--- src/rtl/mc_ctrl.sv ---
// Multi-cycle main controller: FETCH/DECODE/EXE/MEM/WB sequencing of IFU, regfile, ALU and data memory.
// Optional build macro MC_CTRL_ILLEGAL_TRAP_EN: unsupported instructions trap into HALT instead of running as NOPs.
module mc_ctrl #(
   parameter logic [2:0] RESET_STATE = 3'd0
) (
   input  logic       clk,
   input  logic       rst,
   input  logic [5:0] op,
   input  logic [5:0] funct,
   input  logic       zero,
   output logic       PCWr,
   output logic [1:0] nPC_sel,
   output logic       j_sel,
   output logic       IRWr,
   output logic       RegWr,
   output logic [1:0] RegDst,
   output logic [1:0] MemToReg,
   output logic       ALUSrc,
   output logic [1:0] ALUOp,
   output logic       ExtOp,
   output logic       MemWr,
   output logic       instr_done,
   output logic       halted
);

   typedef enum logic [2:0] {
      S_FETCH  = 3'd0,
      S_DECODE = 3'd1,
      S_EXE    = 3'd2,
      S_MEM    = 3'd3,
      S_WB     = 3'd4,
      S_HALT   = 3'd5
   } state_t;

   typedef struct packed {
      logic       pcwr;
      logic [1:0] npc_sel;
      logic       j_sel;
      logic       irwr;
      logic       regwr;
      logic [1:0] regdst;
      logic [1:0] memtoreg;
      logic       alusrc;
      logic [1:0] aluop;
      logic       extop;
      logic       memwr;
      logic       done;
      logic       halted;
   } ctrl_t;

   state_t r_state;
   state_t w_next;
   ctrl_t  w_ctl;
   ctrl_t  w_out;

   logic w_rtype, w_addu, w_subu, w_jr, w_ori, w_lui, w_lw, w_sw, w_beq, w_j, w_jal;
   logic w_legal;
   logic [1:0] w_aluop;
   logic       w_alusrc, w_extop;

   assign w_rtype = (op == 6'b000000);
   assign w_addu  = w_rtype && (funct == 6'b100001);
   assign w_subu  = w_rtype && (funct == 6'b100011);
   assign w_jr    = w_rtype && (funct == 6'b001000);
   assign w_ori   = (op == 6'b001101);
   assign w_lui   = (op == 6'b001111);
   assign w_lw    = (op == 6'b100011);
   assign w_sw    = (op == 6'b101011);
   assign w_beq   = (op == 6'b000100);
   assign w_j     = (op == 6'b000010);
   assign w_jal   = (op == 6'b000011);
   assign w_legal = w_addu | w_subu | w_jr | w_ori | w_lui | w_lw | w_sw | w_beq | w_j | w_jal;

   // ALU controls of the current instruction; driven in EXE and held again in WB.
   always_comb begin
      w_aluop  = 2'b00;
      w_alusrc = 1'b0;
      w_extop  = 1'b0;
      if (w_subu) begin
         w_aluop = 2'b01;
      end else if (w_ori) begin
         w_aluop  = 2'b10;
         w_alusrc = 1'b1;
      end else if (w_lui) begin
         w_aluop  = 2'b11;
         w_alusrc = 1'b1;
      end else if (w_lw || w_sw) begin
         w_alusrc = 1'b1;
         w_extop  = 1'b1;
      end else if (w_beq) begin
         w_aluop = 2'b01;
         w_extop = 1'b1;
      end
   end

   // NOTE: state flops use non-blocking assignment; the async reset lands on FETCH without waiting for clk.
   always_ff @(posedge clk or posedge rst) begin
      if (rst) r_state <= state_t'(RESET_STATE);
      else     r_state <= w_next;
   end

   // NOTE: every output and the next state get a default first, so no path through the case infers a latch.
   always_comb begin
      w_next = r_state;
      w_ctl  = '0;
      unique case (r_state)
         S_FETCH: begin
            w_ctl.irwr = 1'b1;
            w_next     = S_DECODE;
         end
         S_DECODE: begin
            if (w_j || w_jal) begin
               w_ctl.pcwr  = 1'b1;
               w_ctl.j_sel = 1'b1;
               w_ctl.done  = 1'b1;
               if (w_jal) begin
                  w_ctl.regwr    = 1'b1;
                  w_ctl.regdst   = 2'b10;
                  w_ctl.memtoreg = 2'b10;
               end
               w_next = S_FETCH;
            end else if (w_jr) begin
               w_ctl.pcwr    = 1'b1;
               w_ctl.npc_sel = 2'b11;
               w_ctl.done    = 1'b1;
               w_next        = S_FETCH;
            end else if (!w_legal) begin
`ifdef MC_CTRL_ILLEGAL_TRAP_EN
               w_next = S_HALT;
`else
               w_ctl.pcwr = 1'b1;
               w_ctl.done = 1'b1;
               w_next     = S_FETCH;
`endif
            end else begin
               w_next = S_EXE;
            end
         end
         S_EXE: begin
            w_ctl.aluop  = w_aluop;
            w_ctl.alusrc = w_alusrc;
            w_ctl.extop  = w_extop;
            if (w_beq) begin
               w_ctl.pcwr    = 1'b1;
               w_ctl.npc_sel = zero ? 2'b01 : 2'b00;
               w_ctl.done    = 1'b1;
               w_next        = S_FETCH;
            end else if (w_lw || w_sw) begin
               w_next = S_MEM;
            end else begin
               w_next = S_WB;
            end
         end
         S_MEM: begin
            if (w_sw) begin
               w_ctl.memwr = 1'b1;
               w_ctl.pcwr  = 1'b1;
               w_ctl.done  = 1'b1;
               w_next      = S_FETCH;
            end else if (w_lw) begin
               w_next = S_WB;
            end else begin
               w_next = S_FETCH;
            end
         end
         S_WB: begin
            w_ctl.regwr    = 1'b1;
            w_ctl.pcwr     = 1'b1;
            w_ctl.done     = 1'b1;
            w_ctl.aluop    = w_aluop;
            w_ctl.alusrc   = w_alusrc;
            w_ctl.extop    = w_extop;
            w_ctl.regdst   = w_rtype ? 2'b01 : 2'b00;
            w_ctl.memtoreg = w_lw ? 2'b01 : 2'b00;
            w_next         = S_FETCH;
         end
         S_HALT: begin
`ifdef MC_CTRL_ILLEGAL_TRAP_EN
            w_ctl.halted = 1'b1;
            w_next       = S_HALT;
`else
            w_next = S_FETCH;
`endif
         end
         default: w_next = S_FETCH;
      endcase
   end

   // Reset silences every strobe immediately, independent of the state register.
   assign w_out = rst ? '0 : w_ctl;

   assign PCWr       = w_out.pcwr;
   assign nPC_sel    = w_out.npc_sel;
   assign j_sel      = w_out.j_sel;
   assign IRWr       = w_out.irwr;
   assign RegWr      = w_out.regwr;
   assign RegDst     = w_out.regdst;
   assign MemToReg   = w_out.memtoreg;
   assign ALUSrc     = w_out.alusrc;
   assign ALUOp      = w_out.aluop;
   assign ExtOp      = w_out.extop;
   assign MemWr      = w_out.memwr;
   assign instr_done = w_out.done;
   assign halted     = w_out.halted;

endmodule
--- config.mk ---
export PLATFORM = asap7
export DESIGN_NAME = mc_ctrl
export DESIGN_NICKNAME = d
export VERILOG_FILES = /design/src/rtl/mc_ctrl.sv
export SDC_FILE = /design/constraint.sdc
export NUM_CORES = 1
export LEC_CHECK = 0
export ABC_AREA = 1
export ABC_CLOCK_PERIOD_IN_PS = 395
export BUFFER_PORTS_ARGS = -buffer_cell BUFx2_ASAP7_75t_R
export CAP_MARGIN = 20
export CORE_ASPECT_RATIO = 1.1
export CORE_MARGIN = 1
export CORE_UTILIZATION = 54
export CORNER = TC
export CTS_BUF_LIST = BUFx16f_ASAP7_75t_R
export DETAILED_ROUTE_END_ITERATION = 10
export GPL_TIMING_DRIVEN = 0
export PLACE_DENSITY = 0.89
export RECOVER_POWER = 50
export SLEW_MARGIN = 30
export SYNTH_ARGS = -nofsm -noshare
export SYNTH_HDL_FRONTEND = slang
export SYNTH_SLANG_ARGS = --single-unit
--- constraint.sdc ---
# times in ps, capacitances in fF
create_clock -name clk -period 395 [get_ports clk]
set_input_delay 59.25 -clock clk [delete_from_list [all_inputs] [get_ports clk]]
set_output_delay 59.25 -clock clk [all_outputs]
set_load 1 [all_outputs]
## Yosys cells after proc, flatten, opt, wreduce, memory -nomap -nowiden

Cells that the tools add are included.
Widths: inputs -> output; s select.

- Memories kept: 0
- Register bits: 3
- Latch bits: 0
- Memory bits (read-only): 0
- Output and inout bits: 17
- Bits in writable memories: 0
- Input port bits: 15

- Eq/ne operators: 14
- Shift operators: 0
- Bitwise operators: 9
- Multipliers: 0
- Div/mod/pow operators: 0
- Multiplexer cells: 45
- Add/sub/neg operators: 0
- Magnitude comparators: 0
- Reduce and logical (&&, ||, !) cells: 8

Operator list:

| kind | number |
|---|---|
| $eq 6x6->1 const B | 4 |
| $mux 1 | 22 |
| $mux 3 | 7 |
| $eq 6x4->1 const B | 3 |
| $mux 17 | 1 |
| $mux 2 | 7 |
| $eq 6x2->1 const B | 2 |
| $pmux 3 s4 | 1 |
| $mux 5 | 2 |
| $pmux 5 s2 | 1 |
| $or 1x1->1 | 9 |
| $pmux 1 s4 | 2 |
| $eq 3x2->1 const B | 2 |
| $eq 6x3->1 const B | 1 |
| $logic_not 6->1 | 1 |
| $mux 4 | 1 |
| $pmux 2 s2 | 1 |
| $eq 3x1->1 const B | 1 |
| $eq 3x3->1 const B | 1 |
| $logic_and 1x1->1 | 3 |
| $logic_not 3->1 | 1 |
| $logic_or 1x1->1 | 2 |
| $reduce_or 2->1 | 1 |

## Depth between registers and ports, before layout

Gate-level depths: netlist of run 1.

- Depth in word-level cells: 16
- Depth in mapped cells: 8

## Worst setup path after synthesis of run 1

No wires, ideal clock.

- Path kind: register to output
- From: reg r_state[0]
- To: out RegDst[1]
- Arrival: 213.3 ps
- Setup slack: 122.4 ps
- Buffers on the path: 1
- Required time: 335.8 ps
- Cell stages (with the launch flop): 7
- Path through: DFFASRHQNx1 INVx2 AND3x1 AND2x2 AND3x4 AND2x2 BUFx2

- Word-level cells in the longest chain between the ends: 3

Ends and longest elaborated chain:

| what | line | source |
|---|---|---|
| start: declaration | 51 | `state_t r_state;` |
| start signal: assignment | 98 | `if (rst) r_state <= state_t'(RESET_STATE);` |
| start signal: assignment | 99 | `else r_state <= w_next;` |
| $eq 3x3->1 / $eq 3x1->1 (equally long branches) | 106 | `unique case (r_state)` |
| $pmux 5 s2 (*) | 106 |  |
| $mux 17 (*) | 190 | `assign w_out = rst ? '0 : w_ctl;` |
| end: declaration | 16 | `output logic [1:0] RegDst,` |

Mark *: on every way between the ends. The rest lies on a longest branch, timed or not.

## Worst setup path in the final report of run 1

Ends and elaborated chain as after synthesis.

==> impl_metrics.toml, run 1 <==
[place]
port_buffers = 30
post-dp-hpwl_um = 190
gp_congestion = 0.481
post_dp_cell_area_um2 = 14.2

[timing]
rsz0062_at_grt = "false"
hold_viol_final = 0
clock_skew_ps = 0.725
worst_pin_slew_ps = 64.6
finalCriticalPeriod_ps = 346
slew_headroom_pct = 79.8
period_share_pct = 87.6
setup-violations-final = 0
max_freq_ghz = 2.89
finalMaxSlewViolations = 0
tns_ps = 0

[worst_setup_path]
cp.required_ps = 336
start_kind = "flop"
critPathArrivalTime_ps = 287
worst-setup-path-type = "flop to primary output"
endpoint_kind = "primary output"
crit_path_max_fanout = 5

[cts]
cts_made_buffers = 3
clk_latency_ps = 33
cts_sinks = 3
post_cts_resized = 0
cts_setup_buffers = 0
root_buffer = "BUFx16f"
clk_path_buf_depth = 2
cts.clk_slew.worst_paths_ps = 6
h-tree-depth = 1
cts_tree = "done"
cts_hold_buffers = 0

[drt]
drc_errors = 0
routed_wl_um = 237
via_per_inst = 5.61
wl_m4_um = 20
ant_nets = 0
m3WireLength_um = 123
avgRoutedWirePerCell_um = 1.39
first_iter_violations = 17
vias = 953
drt-m2-wl_um = 80
firstDrtPassIters = 2

[yosys]
yosys_warnings = 1
synth_comb_area_leader = "simple AND/OR/NAND/NOR gates"
synthAdderAreaFrac_pct = 0
synth.distinct_cells = 25
yosys_most_used_dff = "DFFASRHQNx1"
synth-xor-area-share_pct = 0
async_flop_share_pct = 100
synth_area_per_cell_um2 = 0.109
ys_ff_latch = 3
synth-compound-area-share_pct = 16.4
ys_seq_area_share_pct = 10.4
netlist_area_um2 = 10.9
synthSimpleGateAreaFrac_pct = 62.6
syn_inst = 100

[die]
start_util_pct = 56.5
die_x_um = 6.29
dieArea_um2 = 42.2
ios = 32
core_area_um2 = 19.3
num_rows = 17
die_y_um = 6.72

[finish]
reg_top3 = "r_state x3"
area_growth_pct = 37.4
diodes = 0
top_register = "r_state"
stdcell_area_um2 = 15.0
layout.nets = 152
largest_reg_flops = 3
drive_gt1_share_pct = 44.9

[grt]
grt_max_degree = 9
grt_pass1_wl_um = 416
grt_pass1_vias = 968
grt_overflow = 0
grt_usage_pct = 7.56

[run_status]
run_status = "finished, final reports clean"

[worst_hold_path]
holdCritPathClass = "input port to async pin"

[job]
drv_cap = 0

[power]
p_leak_uw = 0.0131
max-vdd-ir-drop_mv = 3.19
power_density_nw_per_um2 = 7170
## critical path, cell delays in order, from the launching register on
cell and delay, ps:
DFFASRHQNx1 72, INVx1 26, AND3x1 39, AND2x2 32, AND3x4 27, AND2x2 21
BUFx2 18, BUFx2 17
## layout by cell type, fill, tap and decap left out, drive strengths merged, types with 3 or more instances in the layout
| cell type | Yosys | layout |
|---|---|---|
| AND2 | 8 | 8 |
| AND3 | 7 | 7 |
| AND4 | 5 | 5 |
| AO21 | 4 | 4 |
| AOI21 | 4 | 4 |
| BUF | 3 | 36 |
| DFFASRHQN | 3 | 3 |
| INV | 17 | 18 |
| NAND2 | 10 | 10 |
| NAND3 | 7 | 7 |
| NOR2 | 18 | 18 |
| OAI21 | 6 | 6 |
| TIEHI | 1 | 3 |
## power by group
part / switching [uW] / internal [uW] / leakage, uW
clock: 9.19 / 52.6 / 0.00156
sequential: 3.11 / 9.49 / 0.000466
combinational: 19.1 / 14.0 / 0.0111
## synthesized netlist by cell type (3+ instances only)
| master | instances | share of area (%) |
|---|---|---|
| AND2x2 | 8 | 6.4 |
| AND3x1 | 5 | 4.0 |
| AND4x1 | 5 | 4.7 |
| AO21x1 | 3 | 2.4 |
| AOI21x1 | 4 | 4.3 |
| BUFx2 | 3 | 2.0 |
| DFFASRHQNx1 | 3 | 10 |
| INVx1 | 12 | 4.8 |
| INVx2 | 3 | 1.6 |
| NAND2x1 | 8 | 6.4 |
| NAND3x1 | 6 | 8.8 |
| NOR2x1 | 10 | 8.0 |
| NOR2x2 | 8 | 11 |
| OAI21x1 | 6 | 6.4 |
## path summary, 6_finish.rpt
path                             from          to  slack (ps)  cells after the start
min                               rst  r_state[2]          45                      2
min reg2reg                r_state[0]  r_state[0]         100                      1
max in group asynchronous         rst  r_state[1]         332                      2
max reg2reg                r_state[0]  r_state[1]         200                      4
min in group clk                op[4]  r_state[2]          83                      4
max                        r_state[0]   RegDst[1]          49                      7
## kinds of logic (layout without fill, tap and decap cells)
group,Yosys count,count (layout)
AND/OR/NAND/NOR,59,59
buffers and inverters,20,54
AO/OA/AOI/OAI,16,16
flip-flops,3,3
other,2,4
## stage by stage
| stage | cells | utilization [%] | hold slack, ps | total power [uW] | setup slack (ps) |
|---|---|---|---|---|---|
| after global routing | 170 | 77.6 | 45.5 | 110 | 42.2 |
| after global placement | 166 | 73.4 | 70.4 | 45.3 | 91.9 |
| after CTS | 170 | 78.6 | 36.1 | 109 | 55.9 |
| after detailed placement | 166 | 73.4 | 70.8 | 45.8 | 90.2 |
| after floorplan | 102 | - | 45.0 | 35.8 | 122 |
| final | 170 | 77.6 | 45.1 | 108 | 49.1 |
## final cells by class
class | instances | area (um^2)
Multi-Input combinational cell | 75 | 8.50
Fill cell | 109 | 4.33
Timing Repair Buffer | 30 | 2.19
Sequential cell | 3 | 1.14
Tap cell | 34 | 0.991
Clock buffer | 3 | 0.962
Inverter | 17 | 0.787
Buffer | 3 | 0.219
Tie cell | 4 | 0.175
Clock inverter | 1 | 0.0437
## metal layers
layer | track usage (%) | part of all wire, % | vias up
M5 | 2.43 | 5.1 | 0
M1 | - | - | 391
M3 | 17.6 | 52 | 55
M2 | 14.4 | 34 | 491
M7 | 0 | 0 | -
M4 | 1.85 | 8.4 | 16
M6 | 0 | 0 | 0
No activity file was read; power rests on OpenSTA's default activity.
==> run 2, diff against run 1 <==
CORE_MARGIN = 1.2   (was 1)
PLACE_DENSITY = 0.84   (was 0.89)
==> impl_metrics.toml, run 2 (synthesized netlist as in run 1, its figures left out) <==
[grt]
grt_usage_pct = 7.32
grt_max_degree = 9
grt_pass1_vias = 1005
grt_overflow = 0
grt_pass1_wl_um = 430

[timing]
slew_headroom_pct = 80.6
finalCriticalPeriod_ps = 336
setup-violations-final = 0
finalMaxSlewViolations = 0
max_freq_ghz = 2.98
tns_ps = 0
finalWorstSetupSlack_ps = 59.3
period_share_pct = 85.0
holdWs_ps = 44.7
worst_pin_slew_ps = 62.1
rsz0062_at_grt = "false"
hold_viol_final = 0
clock_skew_ps = 0.668

[place]
gp_congestion = 0.496
post_dp_cell_area_um2 = 14.1
place_ws_ps = 90.3
post-dp-hpwl_um = 208
dp_cells = 164
port_buffers = 30

[cts]
cts_tree = "done"
post_cts_resized = 0
cts_sinks = 3
cts_made_buffers = 3
clk_path_buf_depth = 2
h-tree-depth = 1
root_buffer = "BUFx16f"
cts.clk_slew.worst_paths_ps = 7
cts_setup_buffers = 0
cts_hold_buffers = 0
clk_latency_ps = 34

[worst_setup_path]
crit_path_end = "RegDst[1]"
r2r_start = "r_state[0]"
r2r_cells = 4
r2r_end = "r_state[1]"
crit_path_max_fanout = 5
cp-startpoint = "r_state[0]"
reg2reg_slack_ps = 214
cp.required_ps = 336
worst-setup-path-type = "flop to primary output"
critPathArrivalTime_ps = 276
endpoint_kind = "primary output"
start_kind = "flop"

[worst_hold_path]
holdCritPathClass = "input port to async pin"

[die]
die_x_um = 6.69
dieArea_um2 = 47.6
ios = 32
start_util_pct = 60.0
die_y_um = 7.12
num_rows = 16
core_area_um2 = 18.2

[drt]
avgRoutedWirePerCell_um = 1.56
firstDrtPassIters = 2
vias = 969
drc_errors = 0
ant_nets = 0
drt-m2-wl_um = 85
first_iter_violations = 45
wl_m4_um = 29
m3WireLength_um = 129
via_per_inst = 5.77
routed_wl_um = 262

[job]
drv_cap = 0

[finish]
mostFrequentLayoutCells = "33 x BUFx2, 15 x INVx1, 11 x NOR2x1"
diodes = 0
stdcell_area_um2 = 14.9
ff_latch_area_um2 = 1.14
multi_input_area_um2 = 8.44
fillCellCount = 95
final_common_cell = "BUFx2"
area_growth_pct = 36.5
drive_gt1_share_pct = 44.9
top_register = "r_state"
reg_top3 = "r_state x3"
final_cells = 168
largest_reg_flops = 3
layout.nets = 152

[power]
max-vdd-ir-drop_mv = 3.64
power_density_nw_per_um2 = 7230
p_leak_uw = 0.0131

[run_status]
run_status = "finished, final reports clean"
==> run 2: critical path: stages, from the launching register on <==
cell         delay [ps]
DFFASRHQNx1          73
INVx2                18
AND3x1               35
AND2x2               31
AND3x4               28
AND2x2               21
BUFx2                18
BUFx2                18
==> run 2: final cells by class <==
cell class,count,area share (%)
flip-flops and latches,3,7.63
clock inverters,1,0.294
plain buffers,3,1.47
inverters,17,5.38
clock buffers,3,6.46
multi-input cells,75,56.7
tie cells,4,1.17
well taps,32,6.26
repair buffers,30,14.7
==> run 2: routing by layer <==
layer	global-route usage [%]	part of all wire (%)	up-vias
M1	-	-	391
M4	2.75	11	15
M5	4.35	6.5	0
M7	0	0	-
M2	13.7	32	500
M3	14.8	49	63
M6	0	0	0
==> run 2: worst min path at each step <==
stage,startpoint,endpoint,slack [ps],cells after the start
finish,rst,r_state[2],45,2
global route,rst,r_state[0],46,2
CTS,rst,r_state[1],36,2
detailed placement,rst,r_state[2],72,2
global placement,rst,r_state[2],70,2
floorplan,rst,r_state[0],45,1
==> run 2: power breakdown <==
part	leakage (uW)	total, uW	internal (uW)	switching, uW
Clock	0.00156	62.2	52.6	9.55
Combinational	0.0111	33.0	14.1	18.9
Sequential	0.000466	12.6	9.49	3.12
==> run 2: through the flow <==
step	total power [uW]	utilization [%]
2_1_floorplan	35.8	-
3_3_place_gp	45.5	77.6
3_5_place_dp	46.0	77.6
4_1_cts	109	83.2
5_1_grt	112	81.9
6_report	108	81.9
==> run 3, diff against run 2 <==
ABC_CLOCK_PERIOD_IN_PS = 340   (was 395)
CORE_UTILIZATION = 50   (was 54)
PLACE_DENSITY = 0.79   (was 0.84)
clock period = 340 ps   (was 395 ps; I/O delays follow)
==> impl_metrics.toml, run 3 (synthesized netlist as in run 1, its figures left out) <==
[run_status]
run_status = "finished, final reports clean"

[power]
p_leak_uw = 0.0132
max-vdd-ir-drop_mv = 2.79
power_density_nw_per_um2 = 8360

[drt]
via_per_inst = 5.46
vias = 929
ant_nets = 0
first_iter_violations = 34
avgRoutedWirePerCell_um = 1.40
routed_wl_um = 238
firstDrtPassIters = 3
drc_errors = 0

[worst_setup_path]
endpoint_kind = "primary output"
start_kind = "flop"
crit_path_max_fanout = 5
cp_slowest_cell = "DFFASRHQNx1"
crit_path_end = "RegDst[1]"
cp.required_ps = 289
worst-setup-path-type = "flop to primary output"
r2r_cells = 4
path_cells = "INVx2 > AND3x1 > AND2x2 > AND3x4 > AND2x2 > BUFx2 > BUFx2"
cp-startpoint = "r_state[0]"
reg2reg_slack_ps = 155
r2r_start = "r_state[0]"
critPathArrivalTime_ps = 278
critPathMaxStageDelay_ps = 74
r2r_end = "r_state[1]"

[finish]
mostFrequentLayoutCells = "33 x BUFx2, 15 x INVx1, 10 x NOR2x1"
drive_gt1_share_pct = 45.6
stdcell_area_um2 = 15.0
top_register = "r_state"
area_growth_pct = 37.5
fillCellCount = 122
final_cells = 170
fin_util_pct = 74.8
largest_reg_flops = 3
final_common_cell = "BUFx2"
reg_top3 = "r_state x3"
diodes = 0
layout.nets = 152

[timing]
slew_headroom_pct = 80.6
rsz0062_at_grt = "false"
setup-violations-final = 0
finalMaxSlewViolations = 0
finalWorstSetupSlack_ps = 10.7
max_freq_ghz = 3.04
hold_viol_final = 0
period_share_pct = 96.8
worst_pin_slew_ps = 62.0
tns_ps = 0
finalCriticalPeriod_ps = 329
clock_skew_ps = 0.685

[grt]
grt_overflow = 0
grt_pass1_wl_um = 417
grt_max_degree = 9
grt_usage_pct = 6.37
grt_pass1_vias = 1010

[die]
dieArea_um2 = 50.0
num_rows = 17
core_area_um2 = 20.1
ios = 32
start_util_pct = 54.4
die_y_um = 7.30
die_x_um = 6.86

[place]
post-dp-hpwl_um = 209
port_buffers = 30
dp_cells = 166
gp_congestion = 0.512
place_ws_ps = 49.0
post_dp_cell_area_um2 = 14.2

[cts]
cts.clk_slew.worst_paths_ps = 7
cts_made_buffers = 3
cts_setup_buffers = 0
post_cts_resized = 0
cts_sinks = 3
h-tree-depth = 1
clk_latency_ps = 34
root_buffer = "BUFx16f"
cts_hold_buffers = 0
cts_tree = "done"
clk_path_buf_depth = 2

[worst_hold_path]
holdCritPathClass = "input port to async pin"

[job]
drv_cap = 0
## run 3: stage by stage
| stage | total power, uW | hold WS [ps] |
|---|---|---|
| after global placement | 52.7 | 62.3 |
| after global routing | 129 | 36.9 |
| after floorplan | 41.6 | 36.8 |
| final | 125 | 35.2 |
| after detailed placement | 53.7 | 62.5 |
| after CTS | 126 | 27.4 |
## run 3: worst min-delay path by stage
stage	to	start	cells after the start	slack (ps)
3_5_place_dp	r_state[0]	rst	2	62
4_1_cts	r_state[0]	rst	2	27
5_1_grt	r_state[0]	rst	2	37
3_3_place_gp	r_state[0]	rst	2	62
2_1_floorplan	r_state[0]	rst	1	37
6_report	r_state[0]	rst	2	35
## run 3: routing by layer
| layer | wire length, um | vias up | share of wire (%) | track usage [%] |
|---|---|---|---|---|
| M1 | - | 391 | - | - |
| M2 | 80 | 471 | 34 | 11.1 |
| M3 | 117 | 51 | 49 | 14.0 |
| M4 | 25 | 16 | 11 | 2.52 |
| M5 | 15 | 0 | 6.3 | 3.44 |
| M6 | 0 | 0 | 0 | 0 |
| M7 | 0 | - | 0 | 0 |
## run 3: cell type report
type	count	area (um^2)	share of cell area (%)
Multi-Input combinational cell	75	8.50	56.6
Tie cell	4	0.175	1.17
Timing Repair Buffer	30	2.19	14.6
Buffer	3	0.219	1.46
Tap cell	34	0.991	6.60
Clock buffer	3	0.962	6.41
Sequential cell	3	1.14	7.57
Inverter	17	0.802	5.34
Clock inverter	1	0.0437	0.291
## run 3: power by group
part           leakage (uW)  internal, uW  switching, uW
logic                0.0111          16.4           22.2
registers          0.000466          11.0           3.78
clock network       0.00156          61.2           10.9
total                0.0132          88.6           36.8
## run 3: worst max-delay path, delay by kind of cell (launching register included)
| family | cells | cell delay [ps] |
|---|---|---|
| AND/OR/NAND/NOR | 4 | 115 |
| buffers and inverters | 3 | 54 |
| flip-flops | 1 | 74 |
